### src/rtl/video_pkg.sv
`default_nettype none
// ============================================================================
//  Module      : video_pkg
//  Description : Bayer pattern enum and per-site colour selection helpers.
//  Revision    : 1.0  initial release
// ============================================================================
package video_pkg;

    typedef enum logic [1:0] {
        RGGB = 2'd0,
        GRBG = 2'd1,
        GBRG = 2'd2,
        BGGR = 2'd3
    } bayer_pattern_e;

    typedef enum logic [1:0] {
        COL_R = 2'd0,
        COL_G = 2'd1,
        COL_B = 2'd2
    } colour_e;

    // Unrecognised strings fall back to GBRG, the block's default sensor layout.
    function automatic bayer_pattern_e pattern_from_str(input logic [31:0] s);
        case (s)
            "RGGB":  return RGGB;
            "GRBG":  return GRBG;
            "BGGR":  return BGGR;
            default: return GBRG;
        endcase
    endfunction

    function automatic colour_e bayer_colour(input bayer_pattern_e pat,
                                             input logic y0, input logic x0);
        colour_e c;
        c = COL_G;
        case (pat)
            RGGB:    c = y0 ? (x0 ? COL_B : COL_G) : (x0 ? COL_G : COL_R);
            GRBG:    c = y0 ? (x0 ? COL_G : COL_B) : (x0 ? COL_R : COL_G);
            GBRG:    c = y0 ? (x0 ? COL_G : COL_R) : (x0 ? COL_B : COL_G);
            BGGR:    c = y0 ? (x0 ? COL_R : COL_G) : (x0 ? COL_G : COL_B);
            default: c = COL_G;
        endcase
        return c;
    endfunction

endpackage
`default_nettype wire

### src/rtl/pixel_pack.sv
`default_nettype none
// ============================================================================
//  Module      : pixel_pack
//  Description : Gearbox packing IN_PCNT-sample beats into OUT_PCNT-sample words.
//  Revision    : 1.0  initial release
// ============================================================================
module pixel_pack #(
    parameter int PW       = 8,
    parameter int IN_PCNT  = 2,
    parameter int OUT_PCNT = 4
) (
    input  logic                     i_pclk,
    input  logic                     i_rstn,
    input  logic                     clear,
    input  logic                     push,
    input  logic                     last,
    input  logic [PW*IN_PCNT-1:0]    data,
    output logic                     valid,
    output logic [PW*OUT_PCNT-1:0]   word
);

    localparam int c_beats = OUT_PCNT / IN_PCNT;
    localparam int c_in_w  = PW * IN_PCNT;
    localparam int c_cw    = (c_beats > 1) ? $clog2(c_beats) : 1;

    logic [c_cw-1:0]          r_cnt;
    logic [PW*OUT_PCNT-1:0]   r_acc;
    logic [PW*OUT_PCNT-1:0]   r_done_word;
    logic                     r_done;
    logic [PW*OUT_PCNT-1:0]   w_fill;
    logic                     w_last_slot;
    logic                     w_flush;

    always_comb begin
        w_fill = r_acc;
        for (int b = 0; b < c_beats; b++) begin
            if (r_cnt == c_cw'(b)) begin
                w_fill[b*c_in_w +: c_in_w] = data;
            end
        end
    end

    assign w_last_slot = (r_cnt == c_cw'(c_beats - 1));
    assign w_flush     = last && (r_cnt != '0) && !clear;

    // Completed words go through r_done_word so the next beat can start
    // refilling r_acc in the very next cycle without clobbering the output.
    always_ff @(posedge i_pclk or negedge i_rstn) begin
        if (!i_rstn) begin
            r_cnt       <= '0;
            r_acc       <= '0;
            r_done_word <= '0;
            r_done      <= 1'b0;
            valid       <= 1'b0;
            word        <= '0;
        end else begin
            r_done <= 1'b0;
            if (clear) begin
                r_cnt <= '0;
                r_acc <= '0;
            end else if (push) begin
                if (w_last_slot) begin
                    r_done      <= 1'b1;
                    r_done_word <= w_fill;
                    r_cnt       <= '0;
                    r_acc       <= '0;
                end else begin
                    r_acc <= w_fill;
                    r_cnt <= r_cnt + c_cw'(1);
                end
            end else if (w_flush) begin
                r_cnt <= '0;
                r_acc <= '0;
            end

            valid <= r_done || w_flush;
            if (r_done) begin
                word <= r_done_word;
            end else if (w_flush) begin
                word <= r_acc;
            end
        end
    end

endmodule
`default_nettype wire

### src/rtl/rgb2raw.sv
`default_nettype none
// ============================================================================
//  Module      : rgb2raw
//  Description : Converts multi-pixel RGB beats into packed Bayer raw words.
//  Revision    : 1.0  initial release
// ============================================================================
module rgb2raw
    import video_pkg::*;
#(
    parameter int          PW       = 8,
    parameter int          IN_PCNT  = 2,
    parameter int          OUT_PCNT = 4,
    parameter int          MAX_HRES = 1920,
    parameter int          MAX_VRES = 1080,
    parameter logic [31:0] PATTERN  = "GBRG"
) (
    input  logic                          i_pclk,
    input  logic                          i_rstn,
    input  logic                          i_vsync,
    input  logic                          i_hsync,
    input  logic                          i_de,
    input  logic                          i_valid,
    input  logic [PW*IN_PCNT-1:0]         i_r,
    input  logic [PW*IN_PCNT-1:0]         i_g,
    input  logic [PW*IN_PCNT-1:0]         i_b,
    output logic                          o_vsync,
    output logic                          o_hsync,
    output logic                          o_de,
    output logic                          o_valid,
    output logic [PW*OUT_PCNT-1:0]        o_raw,
    output logic [$clog2(MAX_VRES)-1:0]   o_y_cnt
);

    localparam int             c_xw      = $clog2(MAX_HRES);
    localparam int             c_yw      = $clog2(MAX_VRES);
    localparam bayer_pattern_e c_pattern = pattern_from_str(PATTERN);

    logic [c_xw-1:0]        r_x;
    logic [c_yw-1:0]        r_y;
    logic [c_yw-1:0]        r_y_d1;
    logic                   r_de_prev;
    logic [2:0]             r_sync_d1;
    logic [2:0]             r_sync_d2;
    logic                   w_beat;
    logic                   w_de_fall;
    logic                   w_clear;
    logic [PW*IN_PCNT-1:0]  w_samples;

    assign w_beat    = i_de && i_valid;
    assign w_de_fall = r_de_prev && !i_de;
    assign w_clear   = !i_vsync || !i_hsync;

    always_ff @(posedge i_pclk or negedge i_rstn) begin
        if (!i_rstn) begin
            r_x       <= '0;
            r_y       <= '0;
            r_de_prev <= 1'b0;
        end else begin
            r_de_prev <= i_de;
            if (w_clear) begin
                r_x <= '0;
            end else if (w_beat) begin
                r_x <= r_x + c_xw'(IN_PCNT);
            end
            if (!i_vsync) begin
                r_y <= '0;
            end else if (w_de_fall) begin
                r_y <= r_y + c_yw'(1);
            end
        end
    end

    // Only the parity of x and y matters for the Bayer site of each pixel.
    for (genvar k = 0; k < IN_PCNT; k++) begin : g_pix
        logic    w_x0;
        colour_e w_sel;
        assign w_x0  = r_x[0] ^ (k % 2 == 1);
        assign w_sel = bayer_colour(c_pattern, r_y[0], w_x0);
        assign w_samples[k*PW +: PW] = (w_sel == COL_R) ? i_r[k*PW +: PW] :
                                       (w_sel == COL_B) ? i_b[k*PW +: PW] :
                                                          i_g[k*PW +: PW];
    end

    always_ff @(posedge i_pclk or negedge i_rstn) begin
        if (!i_rstn) begin
            r_sync_d1 <= '0;
            r_sync_d2 <= '0;
            r_y_d1    <= '0;
            o_y_cnt   <= '0;
        end else begin
            r_sync_d1 <= {i_vsync, i_hsync, i_de};
            r_sync_d2 <= r_sync_d1;
            r_y_d1    <= r_y;
            o_y_cnt   <= r_y_d1;
        end
    end

    assign {o_vsync, o_hsync, o_de} = r_sync_d2;

    pixel_pack #(
        .PW       (PW),
        .IN_PCNT  (IN_PCNT),
        .OUT_PCNT (OUT_PCNT)
    ) u_pack (
        .i_pclk (i_pclk),
        .i_rstn (i_rstn),
        .clear  (w_clear),
        .push   (w_beat),
        .last   (w_de_fall),
        .data   (w_samples),
        .valid  (o_valid),
        .word   (o_raw)
    );

endmodule
`default_nettype wire

### config.mk
export PLATFORM = ihp-sg13g2
export DESIGN_NAME = rgb2raw
export DESIGN_NICKNAME = d
export VERILOG_FILES = /design/src/rtl/video_pkg.sv /design/src/rtl/pixel_pack.sv /design/src/rtl/rgb2raw.sv
export SDC_FILE = /design/constraint.sdc
export NUM_CORES = 1
export LEC_CHECK = 0
export ABC_CLOCK_PERIOD_IN_PS = 1000
export BUFFER_PORTS_ARGS = -buffer_cell sg13g2_buf_1
export CAP_MARGIN = 25
export CORE_MARGIN = 20
export CORE_UTILIZATION = 35
export DETAILED_ROUTE_END_ITERATION = 8
export GPL_TIMING_DRIVEN = 0
export SYNTH_ARGS = -nofsm -noshare
export SYNTH_HDL_FRONTEND = slang
export SYNTH_SLANG_ARGS = --single-unit
### constraint.sdc
create_clock -name i_pclk -period 1 [get_ports i_pclk]
set_input_delay 0.15 -clock i_pclk [delete_from_list [all_inputs] [get_ports i_pclk]]
set_output_delay 0.15 -clock i_pclk [all_outputs]
set_load 0.05 [all_outputs]
# Word level (Yosys, flattened, before mapping)

Cells that the tools add are included.

Bits in registers: 150
Input bits: 54
Logic and storage cells: 65

Add/subtract/negate cells: 3
Eq/ne operators: 3
Mux-type cells: 29
Bitwise gates (word level): 1
Reductions and logical operators: 16

Operators with widths:

| kind                                                            | number |
|---|---|
| 32-bit two-way mux                                              | 6 |
| 11-bit two-way mux                                              | 4 |
| 16-bit two-way mux                                              | 2 |
| 8-bit two-way mux                                               | 4 |
| 11-bit by 1-bit adder with 11-bit output, second input constant | 1 |
| 11-bit by 2-bit adder with 11-bit output, second input constant | 1 |
| 1-bit two-way mux                                               | 9 |
| 2-bit two-way mux                                               | 4 |
| 2-bit equality test, second input constant                      | 2 |
| 1-bit logical AND                                               | 4 |
| 1-bit zero test                                                 | 4 |
| 2-bit zero test                                                 | 2 |
| 2-bit nonzero test                                              | 2 |
| 3-bit AND reduction                                             | 1 |
| 3-bit nonzero test                                              | 1 |
| 1-bit logical OR                                                | 2 |
| 2-bit by 1-bit != test with 1-bit output, second input constant | 1 |
| 1-bit adder, second input constant                              | 1 |
| 1-bit inverter                                                  | 1 |

# Longest topological paths before layout

Gate-level depths: netlist of the first run.

Word-level depth: 9
Depth in mapped cells: 6

# Hierarchy

A second synthesis of the first run with hierarchy kept.

Cell total of the unflattened synthesis: 410
Area total of the unflattened synthesis: 10,372.9 um^2

By module, submodules not included:

| module     | times used | cells an instance | area an instance (um^2) | seq. area each (um^2) |
|---|---|---|---|---|
| pixel_pack | 1          | 308               | 7,647.7                 | 4,849.9 |
| rgb2raw    | 1          | 102               | 2,725.2                 | 1,910.6 |

# Least setup slack after synthesis of the first run

OpenSTA, ideal clock, no wires.

Path type: register -> register
From: reg r_y[4]
To: reg r_y[8]
Arrival time: 0.800 ns
Data required time: 0.883 ns
Path slack: 0.083 ns
Stages on the path, launching flop included: 5
Path through: dfrbpq_1 nand4_1 nor4_1 xor2_1 and2_1

Longest elaborated chain between the ends: 3

Ends and longest elaborated chain:

| item                                     | RTL line      | text |
|---|---|---|
| start: declaration                       | rgb2raw.sv:39 | `logic [c_yw-1:0] r_y;` |
| start signal: assignment                 | rgb2raw.sv:68 | `r_y <= r_y + c_yw'(1);` |
| 11-bit by 1-bit adder with 11-bit output | rgb2raw.sv:68 |  |
| 11-bit two-way mux                       | rgb2raw.sv:67 | `end else if (w_de_fall) begin` |
| 11-bit two-way mux                       | rgb2raw.sv:65 | `if (!i_vsync) begin` |

Every way passes these cells. The select of a mux whose other input is x is not followed.
A chain may end at the register's enable or synchronous reset.

==> results by group, run 1 <==
Synth
  – Post-Synthesis Cells: 409
  – Area contributors post-synth: dfrbpq_1 67%, mux2_1 14%, o21ai_1 2.9%, nand2_1 2.8%, and2_1 2.6%
  – #FFs+latches synth: 138
  – Synth cell count leaders: 138 x dfrbpq_1, 80 x mux2_1, 39 x nand2_1
  – Warnings, synthesis: 1
  – Synthesized area: 0.01009 mm2
  – Syn Area/Cell: 24.67 um2
  – Syn Nets: 463
  – Most frequent cell after synthesis: dfrbpq_1
  – Distinct cells, synth: 26
  – Top FF cell, synth: dfrbpq_1
  – Synth area leader: dfrbpq_1
  – Sequential fraction of the synthesis area: 66.99%
  – Yosys top cell area share: 66.99%

Clock network
  – Reg clk slew, reported paths: 0.02 ns
  – Htree depth: 5
  – CTS Buf Count: 49
  – CTS tree: done
  – Max clock buf depth: 3
  – CTS sink count: 138
  – CTS root buf: buf_8
  – Clock Latency Late Sink: 0.37 ns

Global route
  – Total global-route track usage: 6.415%
  – Vias in the first global route: 4137
  – Initial antenna violation count: 0
  – Largest net degree at the start of global routing: 17
  – Overflow after GRT: 0
  – First-pass GRT wire length: 31120 um

STA
  – Final setup skew: 0.004828 ns
  – Final min period: 0.9893 ns
  – Hold Vio Cnt, Final: 0
  – Final setup viols: 0
  – Max Fclk: 1011 MHz
  – Min Hold Slack: 0.01801 ns
  – Total negative slack: 0 ns
  – Max_slew headroom: 89.52%
  – Unrepaired setup endpoints after global routing: yes
  – Final period util: 98.93%
  – Max-fanout violation count: 1
  – Worst slew pin tran: 0.2627 ns
  – Pins Over Slew Limit: 0

Job
  – Max Cap Viol: 0

Run status
  – Failing checks: max-fanout violations
  – Outcome: complete, but fails checks

Detailed routing
  – Routed wire length: 20830 um
  – Via count: 3738
  – Metal4 wire len: 135 um
  – TritonRoute pass-1 iters: 4
  – Wl on Metal2: 11550 um
  – Routed Antenna Nets: 0
  – DR WL Metal3: 9147 um
  – Initial DRC Count: 154
  – Vias per inst: 5.971
  – Residual DRC: 0
  – Routed len/inst: 33.28 um

Final layout
  – Area Overhead vs Synth: 35.11%
  – Ant diodes: 0
  – Ratio of cells with drive above 1 in the final layout: 22.20%
  – Fin util: 48.38%
  – Design Area, Final: 0.01364 mm2
  – Fin nets: 672

Power and ir drop
  – Total power: 15050 uW
  – Power per standard cell area: 1104 mW/mm2
  – Lkg Pwr: 1.036 uW
  – Worst VDD drop: 10620 uV

Floorplanning
  – Starting Density: 35.81%
  – Die H: 209.8 um
  – Die area: 0.04402 mm2
  – # IOs: 101
  – DIE WIDTH: 209.8 um
  – # Taps: 0
  – # rows: 44
  – Core area: 0.02818 mm2

Place
  – PortBufs: 84
  – Gpl congestion: 0.5315
  – Hpwl dp: 15090 um
  – Placement Cell Area: 0.01102 mm2

Worst setup path
  – Max FO, Critical Path: 5
  – Crit. End Element: flip-flop
  – Reg-to-reg slack, setup: 0.01 ns
  – WP data required: 1.26 ns
  – Critical path launch point type: flip-flop
  – Setup CP Type: flip-flop to flip-flop
  – Worst path arrival time: 1.25 ns

Min path
  – HP Class: input port to flip-flop
## routing by layer
metal   share of wire [%]  global-route usage [%]  up-vias
Metal1                  -                       -     1946
Metal2                 55                   16.02     1759
Metal3                 44                   10.26       33
Metal4               0.65                       0        0
Metal5                  0                       0        -
## registers in the layout, indices dropped and copies added, names as in the netlist
register	count
u_pack.r_done_word	32
u_pack.r_cnt	1
r_y	11
r_sync_d1	3
r_y_d1	11
u_pack.r_acc	32
u_pack.r_done	1
u_pack.word	32
r_sync_d2	3
u_pack.valid	1
o_y_cnt	11
## logic make-up after synthesis
logic type	after synthesis	share of synthesized area [%]
AOI/OAI and AO/OA	50	4.549
xor gates and xnor gates	11	1.582
buffers and inverters	27	3.578
DFF	138	66.99
muxes	80	14.38
and+or+nand+nor	103	8.918
## critical path, stage by stage (launching register included)
cell,delay [ns]
dfrbpq_2,0.19
nand2b_2,0.08
buf_1,0.17
nor4_2,0.20
xor2_1,0.15
and2_1,0.10
## through the flow
step | std cells | setup WS [ns]
2_1_floorplan | 409 | 0.08281
3_3_place_gp | 493 | -2.549
3_5_place_dp | 537 | -0.5263
4_1_cts | 611 | -0.0009728
5_1_grt | 626 | -0.06045
6_report | 626 | 0.01072
## path summary, 6_finish.rpt
path	start	endpoint	cells after the start
min reg2reg	r_y_d1[6]$_DFF_PN0_	o_y_cnt[6]$_DFF_PN0_	0
min in group asynchronous	i_rstn	r_y_d1[9]$_DFF_PN0_	2
min	i_r[2]	u_pack.r_done_word[18]$_DFFE_PN0P_	3
max in group asynchronous	i_rstn	r_y_d1[2]$_DFF_PN0_	4
max reg2reg	r_sync_d1[0]$_DFF_PN0_	r_y[7]$_DFFE_PN0P_	5
max	r_sync_d1[0]$_DFF_PN0_	r_y[7]$_DFFE_PN0P_	5
## report_power, final
| part | total (uW) | internal [uW] | switching [uW] |
|---|---|---|---|
| clock | 6780 | 4770 | 2020 |
| sequential | 7700 | 7650 | 50.2 |
| combinational | 562 | 223 | 338 |
## layout make-up
cell class | count | area, um2
fillers | 1506 | 14550
multi-input cells | 244 | 3132
plain buffers | 22 | 460.9
repair buffers | 160 | 1689
clock inverters | 10 | 54.43
inverters | 3 | 21.77
clock buffers | 49 | 1504
flip-flops and latches | 138 | 6773
## repair_timing
action / CTS / global route
pin swaps: 10 / 22
endpoints found under the hold margin: 4 / 0
setup buffers: 13 / 16
gates resized for setup: 75 / 49
endpoints found under the setup margin: 89 / 81
hold buffers: 3 / 0
## cell usage in the layout (no fill, tap or decap), drive strengths merged
| cell type | n |
|---|---|
| buf | 228 |
| dfrbpq | 138 |
| mux2 | 80 |
| nand2 | 40 |
| o21ai | 32 |
| and2 | 29 |
| a21oi | 17 |
| nor2b | 17 |
| inv | 13 |
| xnor2 | 7 |
| nor4 | 4 |
| xor2 | 4 |
| nand4 | 3 |
| nand3 | 3 |
| dlygate4sd3 | 3 |
| nor3 | 2 |
| or3 | 2 |
| nand2b | 1 |
| or2 | 1 |
| nor2 | 1 |
| a221oi | 1 |
Power figures use the tool's default switching activity.
==> inputs of run 2 (changes only) <==
--- a/config.mk
+++ b/config.mk
@@ -12,6 +12,8 @@
 export CORE_UTILIZATION = 35
 export DETAILED_ROUTE_END_ITERATION = 8
 export GPL_TIMING_DRIVEN = 0
+export PLACE_DENSITY = 0.6
+export REMOVE_ABC_BUFFERS = 1
 export SYNTH_ARGS = -nofsm -noshare
 export SYNTH_HDL_FRONTEND = slang
 export SYNTH_SLANG_ARGS = --single-unit
==> results by group, run 2 (same netlist as run 1, synthesis figures left out) <==
Run status
  – Outcome: complete, but fails checks (unchanged)
  – Failing checks: max-fanout violations (unchanged)

Clock network
  – CTS tree: done (unchanged)
  – Clock Latency Late Sink: 0.38 ns (was 0.37 ns)
  – CTS sink count: 138 (unchanged)
  – CTS root buf: buf_8 (unchanged)
  – Reg clk slew, reported paths: 0.02 ns (about the same)
  – CTS Buf Count: 49 (unchanged)
  – Max clock buf depth: 3 (unchanged)
  – Htree depth: 5 (unchanged)

Final layout
  – Area Overhead vs Synth: 29.14% (was 35.11%)
  – Largest registers: u_pack.r_acc x32, u_pack.r_done_word x32, u_pack.word x32 (unchanged)
  – Fin nets: 658 (was 672)
  – Design Area, Final: 0.01303 mm2 (was 0.01364 mm2)
  – Area of the multi-input gates: 0.003055 mm2 (was 0.003132 mm2)
  – Most frequent cells in the layout: 130 x dfrbpq_1, 127 x buf_1, 80 x mux2_1, 47 x buf_8, 35 x nand2_1 (was 131 x dfrbpq_1, 130 x buf_1, 80 x mux2_1, 48 x buf_8, 34 x nand2_1)
  – Filler Cells Inserted: 1572 (was 1506)
  – Final non-filler cell total: 612 (was 626)
  – Ratio of cells with drive above 1 in the final layout: 18.30% (was 22.20%)
  – Fin util: 46.25% (was 48.38%)
  – Ant diodes: 0 (unchanged)
  – Most common cell after layout, fill and taps aside: dfrbpq_1 (unchanged)
  – Sequential Area: 0.006775 mm2 (was 0.006773 mm2)

Global route
  – Largest net degree at the start of global routing: 17 (unchanged)
  – Initial antenna violation count: 0 (unchanged)
  – Total global-route track usage: 6.121% (was 6.415%)
  – Overflow after GRT: 0 (unchanged)
  – Vias in the first global route: 3911 (was 4137)
  – First-pass GRT wire length: 29820 um (was 31120 um)

Floorplanning
  – Die H: 209.8 um (unchanged)
  – # Taps: 0 (unchanged)
  – Starting Density: 35.81% (unchanged)
  – Die area: 0.04402 mm2 (unchanged)
  – Core area: 0.02818 mm2 (unchanged)
  – # rows: 44 (unchanged)
  – # IOs: 101 (unchanged)
  – DIE WIDTH: 209.8 um (unchanged)

STA
  – Final min period: 0.9860 ns (was 0.9893 ns)
  – Pins Over Slew Limit: 0 (unchanged)
  – Unrepaired setup endpoints after global routing: yes (unchanged)
  – Max Fclk: 1014 MHz (was 1011 MHz)
  – Hold Vio Cnt, Final: 0 (unchanged)
  – Max_slew headroom: 89.80% (was 89.52%)
  – Worst slew pin tran: 0.2558 ns (was 0.2627 ns)
  – Max-fanout violation count: 1 (unchanged)
  – Final setup viols: 0 (unchanged)
  – Final setup skew: 0.009656 ns (was 0.004828 ns)
  – Final period util: 98.60% (was 98.93%)

Detailed routing
  – Routed len/inst: 32.15 um (was 33.28 um)
  – Residual DRC: 0 (unchanged)
  – Initial DRC Count: 126 (was 154)
  – Via count: 3583 (was 3738)
  – TritonRoute pass-1 iters: 4 (unchanged)
  – Vias per inst: 5.855 (was 5.971)
  – Routed Antenna Nets: 0 (unchanged)
  – Routed wire length: 19670 um (was 20830 um)

Power and ir drop
  – Total power: 14960 uW (was 15050 uW)
  – Worst VDD drop: 14400 uV (was 10620 uV)
  – Lkg Pwr: 1.051 uW (was 1.036 uW)
  – Power per standard cell area: 1148 mW/mm2 (was 1104 mW/mm2)

Worst setup path
  – WP data required: 1.25 ns (was 1.26 ns)
  – Crit. End Element: flip-flop (unchanged)
  – Setup crit start: r_y[5]$_DFFE_PN0P_ (was r_sync_d1[0]$_DFF_PN0_)
  – Worst path arrival time: 1.24 ns (was 1.25 ns)
  – Setup CP Type: flip-flop to flip-flop (unchanged)
  – Reg-to-Reg Start: r_y[5]$_DFFE_PN0P_ (was r_sync_d1[0]$_DFF_PN0_)
  – Critical path launch point type: flip-flop (unchanged)
  – Max FO, Critical Path: 5 (unchanged)

Place
  – PortBufs: 84 (unchanged)
  – Placed insts: 527 (was 537)
  – Hpwl dp: 14050 um (was 15090 um)
  – Placement Cell Area: 0.01078 mm2 (was 0.01102 mm2)
  – Gpl congestion: 0.5230 (was 0.5315)

Min path
  – Hold Crit Start: i_g[10] (was i_r[2])
  – HP Class: input port to flip-flop (unchanged)

Job
  – Max Cap Viol: 0 (unchanged)
## run 2: cell types whose count changed in the layout (fill, tap and decap cells not counted), moves of 3 or more
cell and delta:
buf_16 -11, a21oi_2 -11, nor2b_1 +5, dlygate4sd3_1 +3
nor2b_2 -5, buf_1 -3, a21oi_1 +11
## run 2: final timing paths
| kind | slack [ns] | to | depth (start not counted) |
|---|---|---|---|
| worst max-delay path | 0.01 | r_y[9]$_DFFE_PN0P_ | 5 |
| worst min-delay path | 0.01 | u_pack.r_acc[10]$_DFFE_PN0P_ | 3 |
| worst max register to register | 0.01 | r_y[9]$_DFFE_PN0P_ | 5 |
| worst min register to register | 0.19 | o_y_cnt[3]$_DFF_PN0_ | 0 |
| max in group asynchronous | 0.13 | u_pack.word[30]$_DFFE_PN0P_ | 5 |
| min in group asynchronous | 0.24 | r_y[9]$_DFFE_PN0P_ | 3 |
## run 2: where the power goes
part / total, uW / switching, uW / internal, uW
Clock: 6770 / 2000 / 4770
Combinational: 500 / 305 / 195
Sequential: 7700 / 43.4 / 7650
## run 2: what timing repair did
action,in CTS,in global routing
setup buffers,10,13
endpoints found under the setup margin,100,74
gates resized for setup,65,22
hold buffers,5,1
hold endpoints to repair,7,2
pin swaps,10,10
## run 2: critical path, stage by stage (launching register included)
cell	delay, ns
dfrbpq_2	0.20
nand4_1	0.15
buf_4	0.14
nor4_2	0.15
xor2_1	0.14
and2_1	0.09
## run 2: final cells by class
class                   count  area share [%]
inverters                   3          0.1392
clock buffers              49           11.54
multi-input cells         244           23.44
clock inverters            10          0.4177
repair buffers            168           12.47
flip-flops and latches    138           51.98
## run 2: metal layers
layer	global-route usage (%)	wire (um)	part of all wire, %	vias to the layer above
Metal1	-	-	-	1921
Metal2	14.56	10430	53	1638
Metal3	10.35	9110	46	24
Metal4	0	130	0.66	0
Metal5	0	0	0	-
## run 2: metrics by stage
stage / setup WS, ns / hold WS [ns] / setup TNS, ns
after floorplan: -0.6719 / 0.1822 / -33.36
after global placement: -2.578 / 0.1852 / -445.10
after detailed placement: -0.9648 / 0.1862 / -62.99
after CTS: -0.008174 / 0.005973 / -0.03310
after global routing: -0.05334 / 0.0006589 / -0.1047
final: 0.01403 / 0.01382 / 0
